--- src/rtl/frame_pkg.sv ---
// frame_pkg: frame geometry, scanout state encodings and row type.
// Shared by the row shader and the scanout engine.
package frame_pkg;

    localparam int ROWS = 96;
    localparam int COLS = 256;
    localparam int AW   = 7;
    localparam int XW   = 8;

    typedef logic [COLS-1:0] row_t;

    typedef enum logic [1:0] {
        F_IDLE,
        F_ADDR,
        F_CAP
    } fetch_state_t;

    typedef enum logic [1:0] {
        S_IDLE,
        S_LOAD,
        S_SHIFT
    } stream_state_t;

    function automatic logic is_last_row(input logic [AW-1:0] y);
        return y == AW'(ROWS - 1);
    endfunction

    function automatic logic is_last_col(input logic [XW-1:0] x);
        return x == XW'(COLS - 1);
    endfunction

endpackage

--- src/rtl/frame_scanout_if.sv ---
// frame_scanout_if: serial pixel stream from scanout to display driver.
// Master drives the beat and its position tags; slave drives pix_ready.
interface frame_scanout_if;
    import frame_pkg::*;

    logic          pix_valid;
    logic          pix_ready;
    logic          pix_data;
    logic [XW-1:0] pix_x;
    logic [AW-1:0] pix_y;
    logic          line_end;
    logic          frame_end;

    modport master (
        output pix_valid,
        output pix_data,
        output pix_x,
        output pix_y,
        output line_end,
        output frame_end,
        input  pix_ready
    );

    modport slave (
        input  pix_valid,
        input  pix_data,
        input  pix_x,
        input  pix_y,
        input  line_end,
        input  frame_end,
        output pix_ready
    );

endinterface

--- src/rtl/frame_scanout_row_serializer.sv ---
// row_serializer: holds the row being shifted out and the column counter.
// Column advances only on an accepted beat, so a stalled beat stays put.
module row_serializer
    import frame_pkg::*;
(
    input  logic          clk,
    input  logic          rst,
    input  logic          clr,
    input  logic          load,
    input  row_t          row_in,
    input  logic          valid,
    input  logic          ready,
    output logic          pix_data,
    output logic [XW-1:0] pix_x,
    output logic          line_end,
    output logic          beat
);

    row_t          row_q, row_d;
    logic [XW-1:0] x_q, x_d;

    always_comb begin
        beat  = valid & ready;
        row_d = load ? row_in : row_q;
        x_d   = x_q;
        if (clr) begin
            x_d = '0;
        end else if (beat) begin
            x_d = is_last_col(x_q) ? '0 : x_q + 1'b1;
        end
    end

    always_ff @(posedge clk) begin
        if (rst) begin
            row_q <= '0;
            x_q   <= '0;
        end else begin
            row_q <= row_d;
            x_q   <= x_d;
        end
    end

    // bit 0 is the leftmost pixel of the row
    assign pix_data = row_q[x_q];
    assign pix_x    = x_q;
    assign line_end = valid & is_last_col(x_q);

endmodule

--- src/rtl/frame_scanout.sv ---
// frame_scanout: streams the frame buffer out one pixel per accepted beat.
// The next row is prefetched into next_buf while the current one shifts.
module frame_scanout
    import frame_pkg::*;
(
    input  logic                   clk,
    input  logic                   rst,
    input  logic                   start,
    output logic                   ready,
    output logic [AW-1:0]          r_addr,
    input  row_t                   r_dout,
    frame_scanout_if.master        pix
);

    fetch_state_t  f_q, f_d;
    stream_state_t s_q, s_d;

    logic [AW-1:0] fetch_row_q, fetch_row_d;
    logic [AW-1:0] r_addr_q, r_addr_d;
    logic [AW-1:0] y_q, y_d;
    row_t          next_buf_q, next_buf_d;
    logic          next_full_q, next_full_d;

    logic          start_acc;
    logic          ld;
    logic          cap;
    logic          beat;
    logic          line_end;
    logic          pix_valid;
    logic          pix_data;
    logic [XW-1:0] pix_x;

    assign pix_valid = (s_q == S_SHIFT);

    always_comb begin
        s_d       = s_q;
        y_d       = y_q;
        ld        = 1'b0;
        start_acc = 1'b0;
        unique case (s_q)
            S_IDLE: begin
                if (start) begin
                    start_acc = 1'b1;
                    y_d       = '0;
                    s_d       = S_LOAD;
                end
            end
            S_LOAD: begin
                if (next_full_q) begin
                    ld  = 1'b1;
                    s_d = S_SHIFT;
                end
            end
            S_SHIFT: begin
                if (beat && line_end) begin
                    if (is_last_row(y_q)) begin
                        s_d = S_IDLE;
                    end else begin
                        y_d = y_q + 1'b1;
                        // swap in the prefetched row with no bubble
                        if (next_full_q) begin
                            ld = 1'b1;
                        end else begin
                            s_d = S_LOAD;
                        end
                    end
                end
            end
            default: s_d = S_IDLE;
        endcase
    end

    always_comb begin
        f_d      = f_q;
        r_addr_d = r_addr_q;
        cap      = 1'b0;
        unique case (f_q)
            F_IDLE: begin
                if (start_acc) begin
                    f_d = F_ADDR;
                end else if (s_q != S_IDLE && !next_full_q
                             && fetch_row_q < AW'(ROWS)) begin
                    f_d = F_ADDR;
                end
            end
            F_ADDR: begin
                r_addr_d = fetch_row_q;
                f_d      = F_CAP;
            end
            F_CAP: begin
                cap = 1'b1;
                f_d = F_IDLE;
            end
            default: f_d = F_IDLE;
        endcase
    end

    always_comb begin
        next_buf_d  = cap ? r_dout : next_buf_q;
        next_full_d = next_full_q;
        if (ld) begin
            next_full_d = 1'b0;
        end
        if (cap) begin
            next_full_d = 1'b1;
        end
        fetch_row_d = fetch_row_q;
        if (start_acc) begin
            fetch_row_d = '0;
        end else if (cap) begin
            fetch_row_d = fetch_row_q + 1'b1;
        end
    end

    always_ff @(posedge clk) begin
        if (rst) begin
            f_q         <= F_IDLE;
            s_q         <= S_IDLE;
            fetch_row_q <= '0;
            r_addr_q    <= '0;
            y_q         <= '0;
            next_buf_q  <= '0;
            next_full_q <= 1'b0;
        end else begin
            f_q         <= f_d;
            s_q         <= s_d;
            fetch_row_q <= fetch_row_d;
            r_addr_q    <= r_addr_d;
            y_q         <= y_d;
            next_buf_q  <= next_buf_d;
            next_full_q <= next_full_d;
        end
    end

    row_serializer u_ser (
        .clk      (clk),
        .rst      (rst),
        .clr      (start_acc),
        .load     (ld),
        .row_in   (next_buf_q),
        .valid    (pix_valid),
        .ready    (pix.pix_ready),
        .pix_data (pix_data),
        .pix_x    (pix_x),
        .line_end (line_end),
        .beat     (beat)
    );

    assign ready         = (s_q == S_IDLE);
    assign r_addr        = r_addr_q;
    assign pix.pix_valid = pix_valid;
    assign pix.pix_data  = pix_data;
    assign pix.pix_x     = pix_x;
    assign pix.pix_y     = y_q;
    assign pix.line_end  = line_end;
    assign pix.frame_end = line_end & is_last_row(y_q);

endmodule
--- src/flat_wrapper.sv ---
// flat-port wrapper written by rule: the top's interface ports become plain ports
module frame_scanout_flat import frame_pkg::*;
  (clk, rst, start, ready, r_addr, r_dout, pix_pix_valid, pix_pix_data, pix_pix_x, pix_pix_y, pix_line_end, pix_frame_end, pix_pix_ready);
  frame_scanout_if pix_i ();
  input  logic clk;
  input  logic rst;
  input  logic start;
  output logic ready;
  output logic [AW-1:0] r_addr;
  input  row_t r_dout;
  output wire logic [$bits(pix_i.pix_valid)-1:0] pix_pix_valid;
  output wire logic [$bits(pix_i.pix_data)-1:0] pix_pix_data;
  output wire logic [$bits(pix_i.pix_x)-1:0] pix_pix_x;
  output wire logic [$bits(pix_i.pix_y)-1:0] pix_pix_y;
  output wire logic [$bits(pix_i.line_end)-1:0] pix_line_end;
  output wire logic [$bits(pix_i.frame_end)-1:0] pix_frame_end;
  input wire logic [$bits(pix_i.pix_ready)-1:0] pix_pix_ready;
  assign pix_pix_valid = pix_i.pix_valid;
  assign pix_pix_data = pix_i.pix_data;
  assign pix_pix_x = pix_i.pix_x;
  assign pix_pix_y = pix_i.pix_y;
  assign pix_line_end = pix_i.line_end;
  assign pix_frame_end = pix_i.frame_end;
  assign pix_i.pix_ready = pix_pix_ready;
  frame_scanout u_core (.clk(clk), .rst(rst), .start(start), .ready(ready), .r_addr(r_addr), .r_dout(r_dout), .pix(pix_i));
endmodule
--- config.mk ---
export PLATFORM = ihp-sg13g2
export DESIGN_NAME = frame_scanout_flat
export DESIGN_NICKNAME = d
export VERILOG_FILES = /design/src/rtl/frame_pkg.sv /design/src/rtl/frame_scanout_if.sv /design/src/rtl/frame_scanout_row_serializer.sv /design/src/rtl/frame_scanout.sv /design/src/flat_wrapper.sv
export SDC_FILE = /design/constraint.sdc
export NUM_CORES = 1
export LEC_CHECK = 0
export BUFFER_PORTS_ARGS = -buffer_cell sg13g2_buf_2
export CAP_MARGIN = 10
export CORE_MARGIN = 24
export CORE_UTILIZATION = 54
export CTS_CLUSTER_SIZE = 7
export DETAILED_ROUTE_END_ITERATION = 16
export MAX_ROUTING_LAYER = Metal4
export PLACE_DENSITY = 0.78
export REMOVE_ABC_BUFFERS = 1
export SETUP_SLACK_MARGIN = 0.02
export SLEW_MARGIN = 10
export SYNTH_ARGS = -nofsm -noshare
export SYNTH_HDL_FRONTEND = slang
export SYNTH_SLANG_ARGS = --single-unit
export TNS_END_PERCENT = 30
--- constraint.sdc ---
create_clock -name clk -period 1.4 [get_ports clk]
set_input_delay 0.14 -clock clk [delete_from_list [all_inputs] [get_ports clk]]
set_output_delay 0.14 -clock clk [all_outputs]
set_load 0.02 [all_outputs]
==> out/results.txt, run 1 <==
Max VDD drop = 0.01193 V
CP startpoint = u_core.u_ser.pix_x[0]
Worst-Margin Slew = 286.3 ps
CP Capture Type = output pin
DR vias = 23000
total internal power = 0.03262 W
GP Congestion = 0.6879
Max FO, Critical Path = 8
clock group share of total power = 0.386
Core Util, Final = 0.7494
wire length on Metal4 = 4.972 mm
CP Class = reg2out
Worst EP required = 1260 ps
R2R Setup Slk = -460 ps
Metal2 wire length = 62.00 mm
DR WL/cell = 28.91 um
max cap viols = 0
Clock Latency Late Sink = 360 ps
Routed WL = 118.6 mm
Psw = 0.006131 W
pins over their fanout limit = 1
# diodes = 0
vias per cell = 5.607
RSZ-0062 raised after global routing = true
FF-to-FF Start = u_core.u_ser.pix_x[0]
Synth top area share = 0.5306
Main synth FF type = dfrbpq_1
gr ovfl total = 0
outcome = finished with violations
crit path time final = 2146 ps
# IOs = 287
Die Ht = 353.6 um
failing checks = fanout limit, setup timing
Area growth, synth to finish = 37.23%
post-synthesis sequential area ratio = 0.5306
Max Slew Vio Count = 0
Worst setup endpoint = pix_pix_data
DR iter-0 viols = 1309
I/O Buffers = 286
clock skew = 51.15 ps
Ys Warns = 1
Final Cycle Share = 1.533
Metal3 Wirelength = 51.59 mm
final setup violating endpoints = 269
post-route ant nets = 0
unique cell type count in the Yosys netlist = 34
Setup WS post-layout = -745.8 ps
Mapped Area = 50410 sq um
fraction of layout cells with a size suffix above 1 = 0.3297
root buffer cell = buf_16
tap cells = 0
RR Endpoint = u_core.u_ser.row_q[7]
leakage power = 2091 nW
clk slew on worst S/H paths = 20 ps
Max Fclk = 466.0 MHz
clock buffer depth = 3
clk sink count = 546
crit path DAT = 2010 ps
starting density of the core = 0.5461
Die Width = 353.6 um
core footprint = 92320 sq um
max_slew headroom = 0.8858
# rows = 80
switch share = 0.1582
final design instance area without fill = 69180 sq um
Reg2Reg Depth = 15
Fin. Hold Viols = 0
GRT Overall Usage = 0.1671
TritonCTS clock tree = done
DRC Markers = 0
vias in the first global route = 24550
Yosys top cell by area = dfrbpq_1
full die area = 125000 sq um
Post-DP Area = 58250 sq um
Seq cells post-synth = 546
pin count of the biggest net entering global routing = 17
Seq pwr share = 0.560
fin nets = 4361
antenna violations before repair = 0
syn avg cell area = 19.15 sq um
Logic pwr share = 0.054
Initial DRT Pass Iterations = 5
Startpoint Class = flop
global-route wire length before repair = 180.3 mm
Num CTS Buffers = 95
Synth Instances = 2632
dpl hpwl = 82.37 mm
P per Cell Area = 560.1 nW/um^2
H-tree depth = 4
HP Class = in2reg
Area contributors post-synth = dfrbpq_1 53%, nand2_2 9.3%, nand2_1 9.2%
==> cell usage in the layout, fill, tap and decap left out, drive strengths merged, types with 15 or more instances in the layout <==
master       count
a21oi          536
a22oi           18
buf            905
dfrbpq         546
dlygate4sd3    244
mux2            25
mux4            57
nand2         1065
nor2            38
o21ai           15
tiehi          546
==> area by class of cell <==
type                       count  area [sq um]
clock buffer                  97          4400
timing repair buffer        1052         14050
tie                          546          3963
fill                        3481         23130
multi-input combinational   1846         19940
inverter                      14         79.83
sequential                   546         26750
==> cell usage after synthesis, types with 2 or more instances <==
master    number
a21oi_1      320
a21oi_2      216
a221oi_1       2
a22oi_1       18
and2_1         5
and3_1         4
and4_1         3
buf_1        134
buf_16        55
buf_2         16
buf_4          9
buf_8         11
dfrbpq_1     546
inv_1         13
mux2_1        25
mux4_1        57
nand2_1      636
nand2_2      429
nand2b_1       9
nand3_1       10
nand4_1       12
nor2_1        37
nor2b_1       10
nor3_1        10
nor4_1         6
o21ai_1       15
or2_1          2
xnor2_1       10
xor2_1         7
==> worst min path at each step <==
stage                                 from                 endpoint  cells after the start
floorplan                              rst      u_core.pix.pix_y[2]                      1
global placement    u_core.next_buf_q[219]  u_core.u_ser.row_q[219]                      2
detailed placement  u_core.next_buf_q[109]  u_core.u_ser.row_q[109]                      2
CTS                            r_dout[112]   u_core.next_buf_q[112]                      3
global route                   r_dout[137]   u_core.next_buf_q[137]                      3
finish                          r_dout[95]    u_core.next_buf_q[95]                      3
==> sequential cells by signal, summed over array words and instances, names as in the netlist <==
name	count
u_core.s_q	2
u_core.f_q	2
u_core.u_ser.row_q	256
u_core.r_addr	7
u_core.next_full_q	1
u_core.next_buf_q	256
u_core.u_ser.pix_x	8
u_core.fetch_row_q	7
u_core.pix.pix_y	7
==> layer usage <==
layer   part of all wire  global-route usage
Metal2              0.52              0.2994
Metal3              0.44              0.1912
Metal4             0.042            0.004682
Metal5                 0                   -
==> through the flow <==
stage	hold WS, ps	TNS [ps]	instances	setup slack [ps]	power, W
2_1_floorplan	189.9	-2654820	2952	-6043	0.02251
3_3_place_gp	282.3	-55880	3722	-448.3	0.02321
3_5_place_dp	282.2	-62290	3728	-481.9	0.02328
4_1_cts	3.786	-73040	4089	-732.3	0.03862
5_1_grt	12.74	-157730	4101	-1020	0.03957
6_report	33.69	-99560	4101	-745.8	0.03875
==> cell families after synthesis <==
group / after synthesis / synth area share
simple gates: 1176 / 0.2045
compound gates: 571 / 0.1269
flops: 546 / 0.5306
buf+inv: 239 / 0.08094
mux: 82 / 0.05208
xor+xnor: 17 / 0.004895
other cells: 1 / 0.0001440
==> worst max-delay path, cell delays in order, from the launching register on <==
cell and delay [ps]:
dfrbpq_2 260, buf_16 120, buf_16 70, or2_1 70, o21ai_1 60, o21ai_1 140
a221oi_1 140, buf_1 100, o21ai_1 80, nand4_1 120, a22oi_1 240, buf_2 150
buf_8 80
==> power groups by stage <==
stage                     Clock, W  Combinational [W]  Sequential (W)
after floorplan                  0           0.000710          0.0218
after global placement           0            0.00137          0.0218
after detailed placement         0            0.00142          0.0219
after CTS                   0.0150            0.00196          0.0217
after global routing        0.0156            0.00225          0.0217
final                       0.0150            0.00209          0.0217
==> what timing repair did <==
| action | in CTS | in global routing |
|---|---|---|
| hold buffers | 240 | 4 |
| pin swaps | 208 | 10 |
| setup buffers | 24 | 8 |
| hold endpoints to repair | 240 | 4 |
| gates resized for setup | 225 | 19 |
| endpoints found under the setup margin | 267 | 285 |
Power figures use the tool's default switching activity.
==> run 2: changes to the inputs <==
--- a/config.mk
+++ b/config.mk
@@ -5,10 +5,11 @@
 export SDC_FILE = /design/constraint.sdc
 export NUM_CORES = 1
 export LEC_CHECK = 0
+export ABC_AREA = 1
 export BUFFER_PORTS_ARGS = -buffer_cell sg13g2_buf_2
 export CAP_MARGIN = 10
 export CORE_MARGIN = 24
-export CORE_UTILIZATION = 54
+export CORE_UTILIZATION = 53
 export CTS_CLUSTER_SIZE = 7
 export DETAILED_ROUTE_END_ITERATION = 16
 export MAX_ROUTING_LAYER = Metal4
==> run 2 against run 1 <==
Effect of this change:
- the run still ends with fanout limit, setup timing unresolved
- routed wire length down 5.5%
- die area decreased by 6.2%
- sequential share of layout area increased by 3.5 points
- via count rose by 0.60%
- area after synthesis down 8.9%
- critical path depth is 2 higher
- clock power is essentially flat
- first-iteration DRC count increased by 17%
- clock-buffer cell count did not move
- largest power group unchanged
- highest routed layer unchanged
==> out/results.txt, run 2 <==
Max Slew Vio Count = 0 (unchanged)
TritonCTS clock tree = done (unchanged)
RSZ-0062 raised after global routing = true (unchanged)
clk slew on worst S/H paths = 20 ps (about the same)
global-route wire length before repair = 169.5 mm (was 180.3 mm)
CP Capture Type = output pin (unchanged)
Synth Instances = 2722 (was 2632)
crit path buf inv count = 4 (was 5)
Die Width = 342.4 um (was 353.6 um)
Worst EP required = 1260 ps (about the same)
max cap viols = 0 (unchanged)
fillcell total = 3406 (was 3481)
CP Class = reg2out (unchanged)
clk sink count = 546 (unchanged)
Fin. Hold Viols = 0 (unchanged)
Yosys top cell by area = dfrbpq_1 (unchanged)
Max VDD drop = 0.02022 V (was 0.01193 V)
crit-path max cell delay = 250 ps (was 260 ps)
crit path DAT = 1800 ps (was 2010 ps)
Setup WS post-layout = -541.9 ps (was -745.8 ps)
P per Cell Area = 644.7 nW/um^2 (was 560.1 nW/um^2)
clock buffer depth = 3 (unchanged)
HP Class = in2reg (unchanged)
Core Util, Final = 0.7413 (was 0.7494)
outcome = finished with violations (unchanged)
most used cell, CP = nand3_1 (was o21ai_1)
Max FO, Critical Path = 8 (unchanged)
Num CTS Buffers = 95 (unchanged)
# rows = 77 (was 80)
critical path cell sequence = nand2_2, inv_4, buf_4, buf_8, nand2_1, nand3_1, nand2b_1, nand3_1, nand3_1, nand3_1, nand3_1, nand3_1, nand2_2, buf_8 (was buf_16, buf_16, or2_1, o21ai_1, o21ai_1, a221oi_1, buf_1, o21ai_1, nand4_1, a22oi_1, buf_2, buf_8)
slowest cell on the critical path = dfrbpq_2 (unchanged)
Reg2Reg Depth = 14 (was 15)
crit path time final = 1942 ps (was 2146 ps)
syn avg cell area = 16.88 sq um (was 19.15 sq um)
delay-heaviest family, CP = simple AND/OR/NAND/NOR gates (was compound AO/OA/AOI/OAI gates)
# diodes = 0 (unchanged)
fin nets = 4328 (was 4361)
antenna violations before repair = 0 (unchanged)
DR WL/cell = 27.53 um (was 28.91 um)
Main synth FF type = dfrbpq_1 (unchanged)
hold endpoint = u_core.next_buf_q[183] (was u_core.next_buf_q[95])
R2R Setup Slk = -250 ps (was -460 ps)
synth cell count leaders = 593 x a21oi_1, 546 x dfrbpq_1, 527 x o21ai_1 (was 636 x nand2_1, 546 x dfrbpq_1, 429 x nand2_2)
Synth top area share = 0.5822 (was 0.5306)
DRC Markers = 0 (unchanged)
Routed WL = 112.0 mm (was 118.6 mm)
starting density of the core = 0.5365 (was 0.5461)
Ys Warns = 1 (unchanged)
pins over their fanout limit = 1 (unchanged)
hold path startpoint = r_dout[183] (was r_dout[95])
Max Fclk = 514.9 MHz (was 466.0 MHz)
Area contributors post-synth = dfrbpq_1 58%, a21oi_1 12%, o21ai_1 10% (was dfrbpq_1 53%, nand2_2 9.3%, nand2_1 9.2%)
Hold Path Stages = 3 (unchanged)
top-count cell post-synth = a21oi_1 (was nand2_1)
Startpoint Class = flop (unchanged)
pin count of the biggest net entering global routing = 17 (unchanged)
tap cells = 0 (unchanged)
Final Cycle Share = 1.387 (was 1.533)
clock skew = 8.703 ps (was 51.15 ps)
dpl hpwl = 78.81 mm (was 82.37 mm)
H-tree depth = 4 (unchanged)
commonest non-fill, non-tap cells in the layout = 585 x a21oi_1, 546 x tiehi, 544 x dfrbpq_1 (was 579 x nand2_1, 546 x tiehi, 544 x dfrbpq_1)
leakage power = 1967 nW (was 2091 nW)
full die area = 117300 sq um (was 125000 sq um)
root buffer cell = buf_16 (unchanged)
max_slew headroom = 0.8876 (was 0.8858)
vias per cell = 5.687 (was 5.607)
overall power = 0.04093 W (was 0.03875 W)
gr ovfl total = 0 (unchanged)
post-synthesis sequential area ratio = 0.5822 (was 0.5306)
Area growth, synth to finish = 38.19% (was 37.23%)
vias in the first global route = 23450 (was 24550)
RR Endpoint = u_core.pix.pix_y[6] (was u_core.u_ser.row_q[7])
post-route ant nets = 0 (unchanged)
failing checks = fanout limit, setup timing (unchanged)
DR iter-0 viols = 1533 (was 1309)
Worst-Margin Slew = 281.7 ps (was 286.3 ps)
DR vias = 23130 (was 23000)
Die Ht = 342.4 um (was 353.6 um)
I/O Buffers = 286 (unchanged)
core footprint = 85640 sq um (was 92320 sq um)
most common library cell in the layout ignoring fill and taps = a21oi_1 (was nand2_1)
Clock Latency Late Sink = 330 ps (was 360 ps)
unique cell type count in the Yosys netlist = 29 (was 34)
fraction of layout cells with a size suffix above 1 = 0.1681 (was 0.3297)
Initial DRT Pass Iterations = 5 (unchanged)
Seq cells post-synth = 546 (unchanged)
GP Congestion = 0.6600 (was 0.6879)
final setup violating endpoints = 269 (unchanged)
Mapped Area = 45940 sq um (was 50410 sq um)
# IOs = 287 (unchanged)
GRT Overall Usage = 0.1692 (was 0.1671)
FF-to-FF Start = u_core.u_ser.pix_x[0] (unchanged)
[run 2: repair_timing]
item / in CTS / in global routing
hold endpoints to repair: 185 / 0
pin swaps: 14 / 6
setup buffers: 6 / 1
resized for setup: 92 / 20
hold buffers: 185 / 0
endpoints found under the setup margin: 269 / 306
[run 2: where the power goes]
group | internal [W] | switching, W
registers | 0.0226 | 0.000281
logic | 0.00139 | 0.00177
clock network | 0.0100 | 0.00485
total | 0.0340 | 0.00690
[run 2: layout make-up]
type	instances	area, sq um	share of cell area
Clock buffer	97	4400	0.06930
Sequential cell	546	26750	0.4214
Multi-Input combinational cell	1611	14520	0.2287
Tie cell	546	3963	0.06242
Inverter	331	1838	0.02895
Timing Repair Buffer	937	12010	0.1892
[run 2: cells by family (layout without fill, tap and decap cells)]
family / count (synthesis) / count (layout) / share of synthesized area
AOI/OAI and AO/OA: 1131 / 1131 / 0.2242
buffers and inverters: 564 / 1365 / 0.1033
DFF: 546 / 546 / 0.5822
and+or+nand+nor: 479 / 479 / 0.08989
other: 1 / 546 / 0.0001580
xor gates and xnor gates: 1 / 1 / 0.0003159
[run 2: how the worst max path moves through the flow]
| stage | slack [ps] | endpoint | cells after the start | from |
|---|---|---|---|---|
| floorplan | -5790 | u_core.u_ser.pix_x[7] | 4 | rst |
| global placement | -340 | pix_pix_data | 13 | u_core.u_ser.pix_x[0] |
| detailed placement | -520 | pix_pix_data | 14 | u_core.u_ser.pix_x[0] |
| CTS | -580 | pix_pix_data | 13 | u_core.u_ser.pix_x[0] |
| global route | -710 | pix_pix_data | 14 | u_core.u_ser.pix_x[0] |
| finish | -540 | pix_pix_data | 14 | u_core.u_ser.pix_x[0] |
[run 2: per-stage QoR]
step | hold slack, ps | area [sq um] | worst slack [ps] | setup TNS [ps] | std cells
finish | 37.47 | 63490 | -541.9 | -42870 | 4068
detailed placement | 276.5 | 55170 | -516.0 | -60950 | 3779
floorplan | 192.7 | 46980 | -5792 | -2298520 | 3034
global placement | 272.7 | 55130 | -342.7 | -56070 | 3774
global route | 3.951 | 63490 | -711.0 | -84210 | 4068
CTS | 0.007688 | 63300 | -579.8 | -42050 | 4067
[run 2: worst register-to-register path: stages, from the launching register on]
cell,delay [ps]
dfrbpq_2,250
nand2_2,120
inv_4,80
nand4_1,90
buf_2,110
nor3_2,110
buf_1,110
buf_1,70
buf_1,60
o21ai_1,80
nor2b_2,120
inv_4,60
o21ai_1,90
nand2_1,100
a21oi_2,80
[run 2: per-layer routing]
metal	wire length, um	global-route usage	vias to the layer above	part of all wire
Metal1	-	-	11760	-
Metal2	60760	0.3199	10500	0.54
Metal3	45020	0.1771	870	0.40
Metal4	6226	0.008494	0	0.056
Metal5	0	-	-	0
==> run 3: changes to the inputs <==
--- a/config.mk
+++ b/config.mk
@@ -14,10 +14,8 @@
 export DETAILED_ROUTE_END_ITERATION = 16
 export MAX_ROUTING_LAYER = Metal4
 export PLACE_DENSITY = 0.78
-export REMOVE_ABC_BUFFERS = 1
 export SETUP_SLACK_MARGIN = 0.02
 export SLEW_MARGIN = 10
 export SYNTH_ARGS = -nofsm -noshare
 export SYNTH_HDL_FRONTEND = slang
 export SYNTH_SLANG_ARGS = --single-unit
-export TNS_END_PERCENT = 30
==> run 3 against run 2 <==
Effect of this change:
- the run still ends with fanout limit, setup timing unresolved
- total power is 0.63% higher
- critical path depth did not move
- cell count increased by 1.2%
- via count grew 3.1%
- clock power barely moved
- largest power group unchanged
- largest cell class unchanged
==> out/results.txt, run 3 (same netlist as run 2, synthesis figures left out) <==
dpl hpwl = 78.44 mm (was 78.81 mm)
Metal4 GRT Util = 0.009579 (was 0.008494)
grt Metal2 use = 0.3270 (was 0.3199)
DR vias = 23860 (was 23130)
vias in the first global route = 23670 (was 23450)
gr ovfl total = 0 (unchanged)
Clock Latency Late Sink = 330 ps (about the same)
GP Congestion = 0.6569 (was 0.6600)
RR Endpoint = u_core.pix.pix_y[5] (was u_core.pix.pix_y[6])
failing checks = fanout limit, setup timing (unchanged)
clk slew on worst S/H paths = 20 ps (about the same)
final hold slack = 27.55 ps (was 37.47 ps)
CP Class = reg2out (unchanged)
Final Cycle Share = 1.441 (was 1.387)
Die Ht = 342.4 um (unchanged)
R2R Setup Slk = -350 ps (was -250 ps)
DR iter-0 viols = 1625 (was 1533)
leakage power = 1936 nW (was 1967 nW)
GRT Overall Usage = 0.1729 (was 0.1692)
crit path buf inv count = 5 (was 4)
Max Fclk = 495.5 MHz (was 514.9 MHz)
Reg2Reg Depth = 15 (was 14)
slowest cell on the critical path = dfrbpq_2 (unchanged)
commonest non-fill, non-tap cells in the layout = 580 x a21oi_1, 546 x tiehi, 542 x dfrbpq_1 (was 585 x a21oi_1, 546 x tiehi, 544 x dfrbpq_1)
crit-path max cell delay = 210 ps (was 250 ps)
CP Capture Type = output pin (unchanged)
hold endpoint = u_core.next_buf_q[157] (was u_core.next_buf_q[183])
critical path cell sequence = buf_2, buf_8, buf_8, buf_1, nand2b_1, nand3_1, nand3_1, nand3_1, nand3_1, nand3_1, nand3_1, nand3_1, nand2_2, buf_8 (was nand2_2, inv_4, buf_4, buf_8, nand2_1, nand3_1, nand2b_1, nand3_1, nand3_1, nand3_1, nand3_1, nand3_1, nand2_2, buf_8)
delay-heaviest family, CP = simple AND/OR/NAND/NOR gates (unchanged)
Worst-Margin Slew = 302.0 ps (was 281.7 ps)
wire length on Metal4 = 7.237 mm (was 6.226 mm)
Num CTS Buffers = 95 (unchanged)
# diodes = 0 (unchanged)
FF-to-FF Start = u_core.u_ser.pix_x[0] (unchanged)
Post-DP Area = 54660 sq um (was 55170 sq um)
clock skew = 10.65 ps (was 8.703 ps)
Max FO, Critical Path = 8 (unchanged)
final setup violating endpoints = 270 (was 269)
P per Cell Area = 636.1 nW/um^2 (was 644.7 nW/um^2)
Max Slew Vio Count = 0 (unchanged)
pin count of the biggest net entering global routing = 17 (unchanged)
setup TNS = -49910 ps (was -42870 ps)
global-route wire length before repair = 173.0 mm (was 169.5 mm)
hold path startpoint = r_dout[157] (was r_dout[183])
Final Non-Filler Cells = 4118 (was 4068)
root buffer cell = buf_16 (unchanged)
DR WL/cell = 28.19 um (was 27.53 um)
crit path time final = 2018 ps (was 1942 ps)
H-tree depth = 4 (unchanged)
clock buffer depth = 3 (unchanged)
starting density of the core = 0.5365 (unchanged)
Die Width = 342.4 um (unchanged)
vias per cell = 5.794 (was 5.687)
post-route ant nets = 0 (unchanged)
HP Class = in2reg (unchanged)
outcome = finished with violations (unchanged)
fillcell total = 3231 (was 3406)
Setup WS post-layout = -618.1 ps (was -541.9 ps)
Top Usage Layer GRT = Metal2 (unchanged)
Initial DRT Pass Iterations = 5 (unchanged)
max_slew headroom = 0.8796 (was 0.8876)
full die area = 117300 sq um (unchanged)
fin nets = 4374 (was 4328)
antenna violations before repair = 0 (unchanged)
DRC Markers = 0 (unchanged)
pins over their fanout limit = 1 (unchanged)
clk sink count = 546 (unchanged)
overall power = 0.04119 W (was 0.04093 W)
Hold Path Stages = 3 (unchanged)
final design instance area without fill = 64750 sq um (was 63490 sq um)
Fin. Hold Viols = 0 (unchanged)
most common library cell in the layout ignoring fill and taps = a21oi_1 (unchanged)
max cap viols = 0 (unchanged)
Routed WL = 116.1 mm (was 112.0 mm)
core footprint = 85640 sq um (unchanged)
Area growth, synth to finish = 40.95% (was 38.19%)
FF/Latch Area = 26760 sq um (was 26750 sq um)
Max VDD drop = 0.01824 V (was 0.02022 V)
Metal2 wire length = 62.68 mm (was 60.76 mm)
# IOs = 287 (unchanged)
TritonCTS clock tree = done (unchanged)
DP Cell Count = 3789 (was 3779)
crit path DAT = 1880 ps (was 1800 ps)
Worst EP required = 1260 ps (about the same)
most used cell, CP = nand3_1 (unchanged)
RSZ-0062 raised after global routing = true (unchanged)
tap cells = 0 (unchanged)
fraction of layout cells with a size suffix above 1 = 0.1639 (was 0.1681)
Metal3 Wirelength = 46.15 mm (was 45.02 mm)
area taken by multi-input logic gates = 14530 sq um (was 14520 sq um)
Metal3 Use GR = 0.1802 (was 0.1771)
I/O Buffers = 286 (unchanged)
Startpoint Class = flop (unchanged)
# rows = 77 (unchanged)
run 3: cell types whose count changed in the layout (fill, tap and decap cells not counted), moves of 3 or more:
cell and delta:
a21oi_1 -5, a21oi_2 +5, buf_1 +62, buf_16 +24, buf_2 -33, buf_4 -8, buf_8 +4, nor3_1 +3
nor3_2 -3
run 3: power breakdown:
part / internal (W) / total (W) / switching [W]
clock network: 0.0101 / 0.0150 / 0.00492
logic: 0.00147 / 0.00331 / 0.00184
registers: 0.0226 / 0.0229 / 0.000278
run 3: worst max-delay path by stage:
| stage | from | endpoint | slack (ps) | cells after the start |
|---|---|---|---|---|
| 2_1_floorplan | u_core.u_ser.pix_x[2] | u_core.u_ser.row_q[81] | 40 | 13 |
| 3_3_place_gp | u_core.u_ser.pix_x[1] | pix_pix_data | -310 | 13 |
| 3_5_place_dp | u_core.u_ser.pix_x[1] | u_core.u_ser.row_q[58] | -450 | 13 |
| 4_1_cts | u_core.u_ser.pix_x[0] | pix_pix_data | -530 | 15 |
| 5_1_grt | u_core.u_ser.pix_x[0] | pix_pix_data | -740 | 14 |
| 6_report | u_core.u_ser.pix_x[0] | pix_pix_data | -620 | 14 |
run 3: final cells by class:
type,count,area share
inverters,331,0.02875
tie cells,546,0.06120
clock buffers,101,0.06840
repair buffers,983,0.2041
multi-input cells,1611,0.2244
flip-flops and latches,546,0.4132
run 3: worst min-delay path, stage by stage:
cell and delay, ps:
buf_2 60, inv_1 60, a21oi_1 60
run 3: metrics by stage:
stage / util / setup WS, ps
after floorplan: - / 41.55
after global placement: 0.6378 / -310.7
after detailed placement: 0.6382 / -447.6
after CTS: 0.7513 / -534.5
after global routing: 0.7561 / -739.7
final: 0.7561 / -618.1
run 3: layer usage:
metal	up-vias	share of wire
Metal5	-	0
Metal4	0	0.062
Metal3	1015	0.40
Metal2	10990	0.54
Metal1	11850	-
run 3: repair_timing:
| item | in CTS | in global routing |
|---|---|---|
| hold buffers | 178 | 8 |
| pin swaps | 19 | 15 |
| hold endpoints to repair | 184 | 8 |
| resized for setup | 211 | 25 |
| setup endpoints to repair | 268 | 339 |
| setup buffers | 33 | 10 |
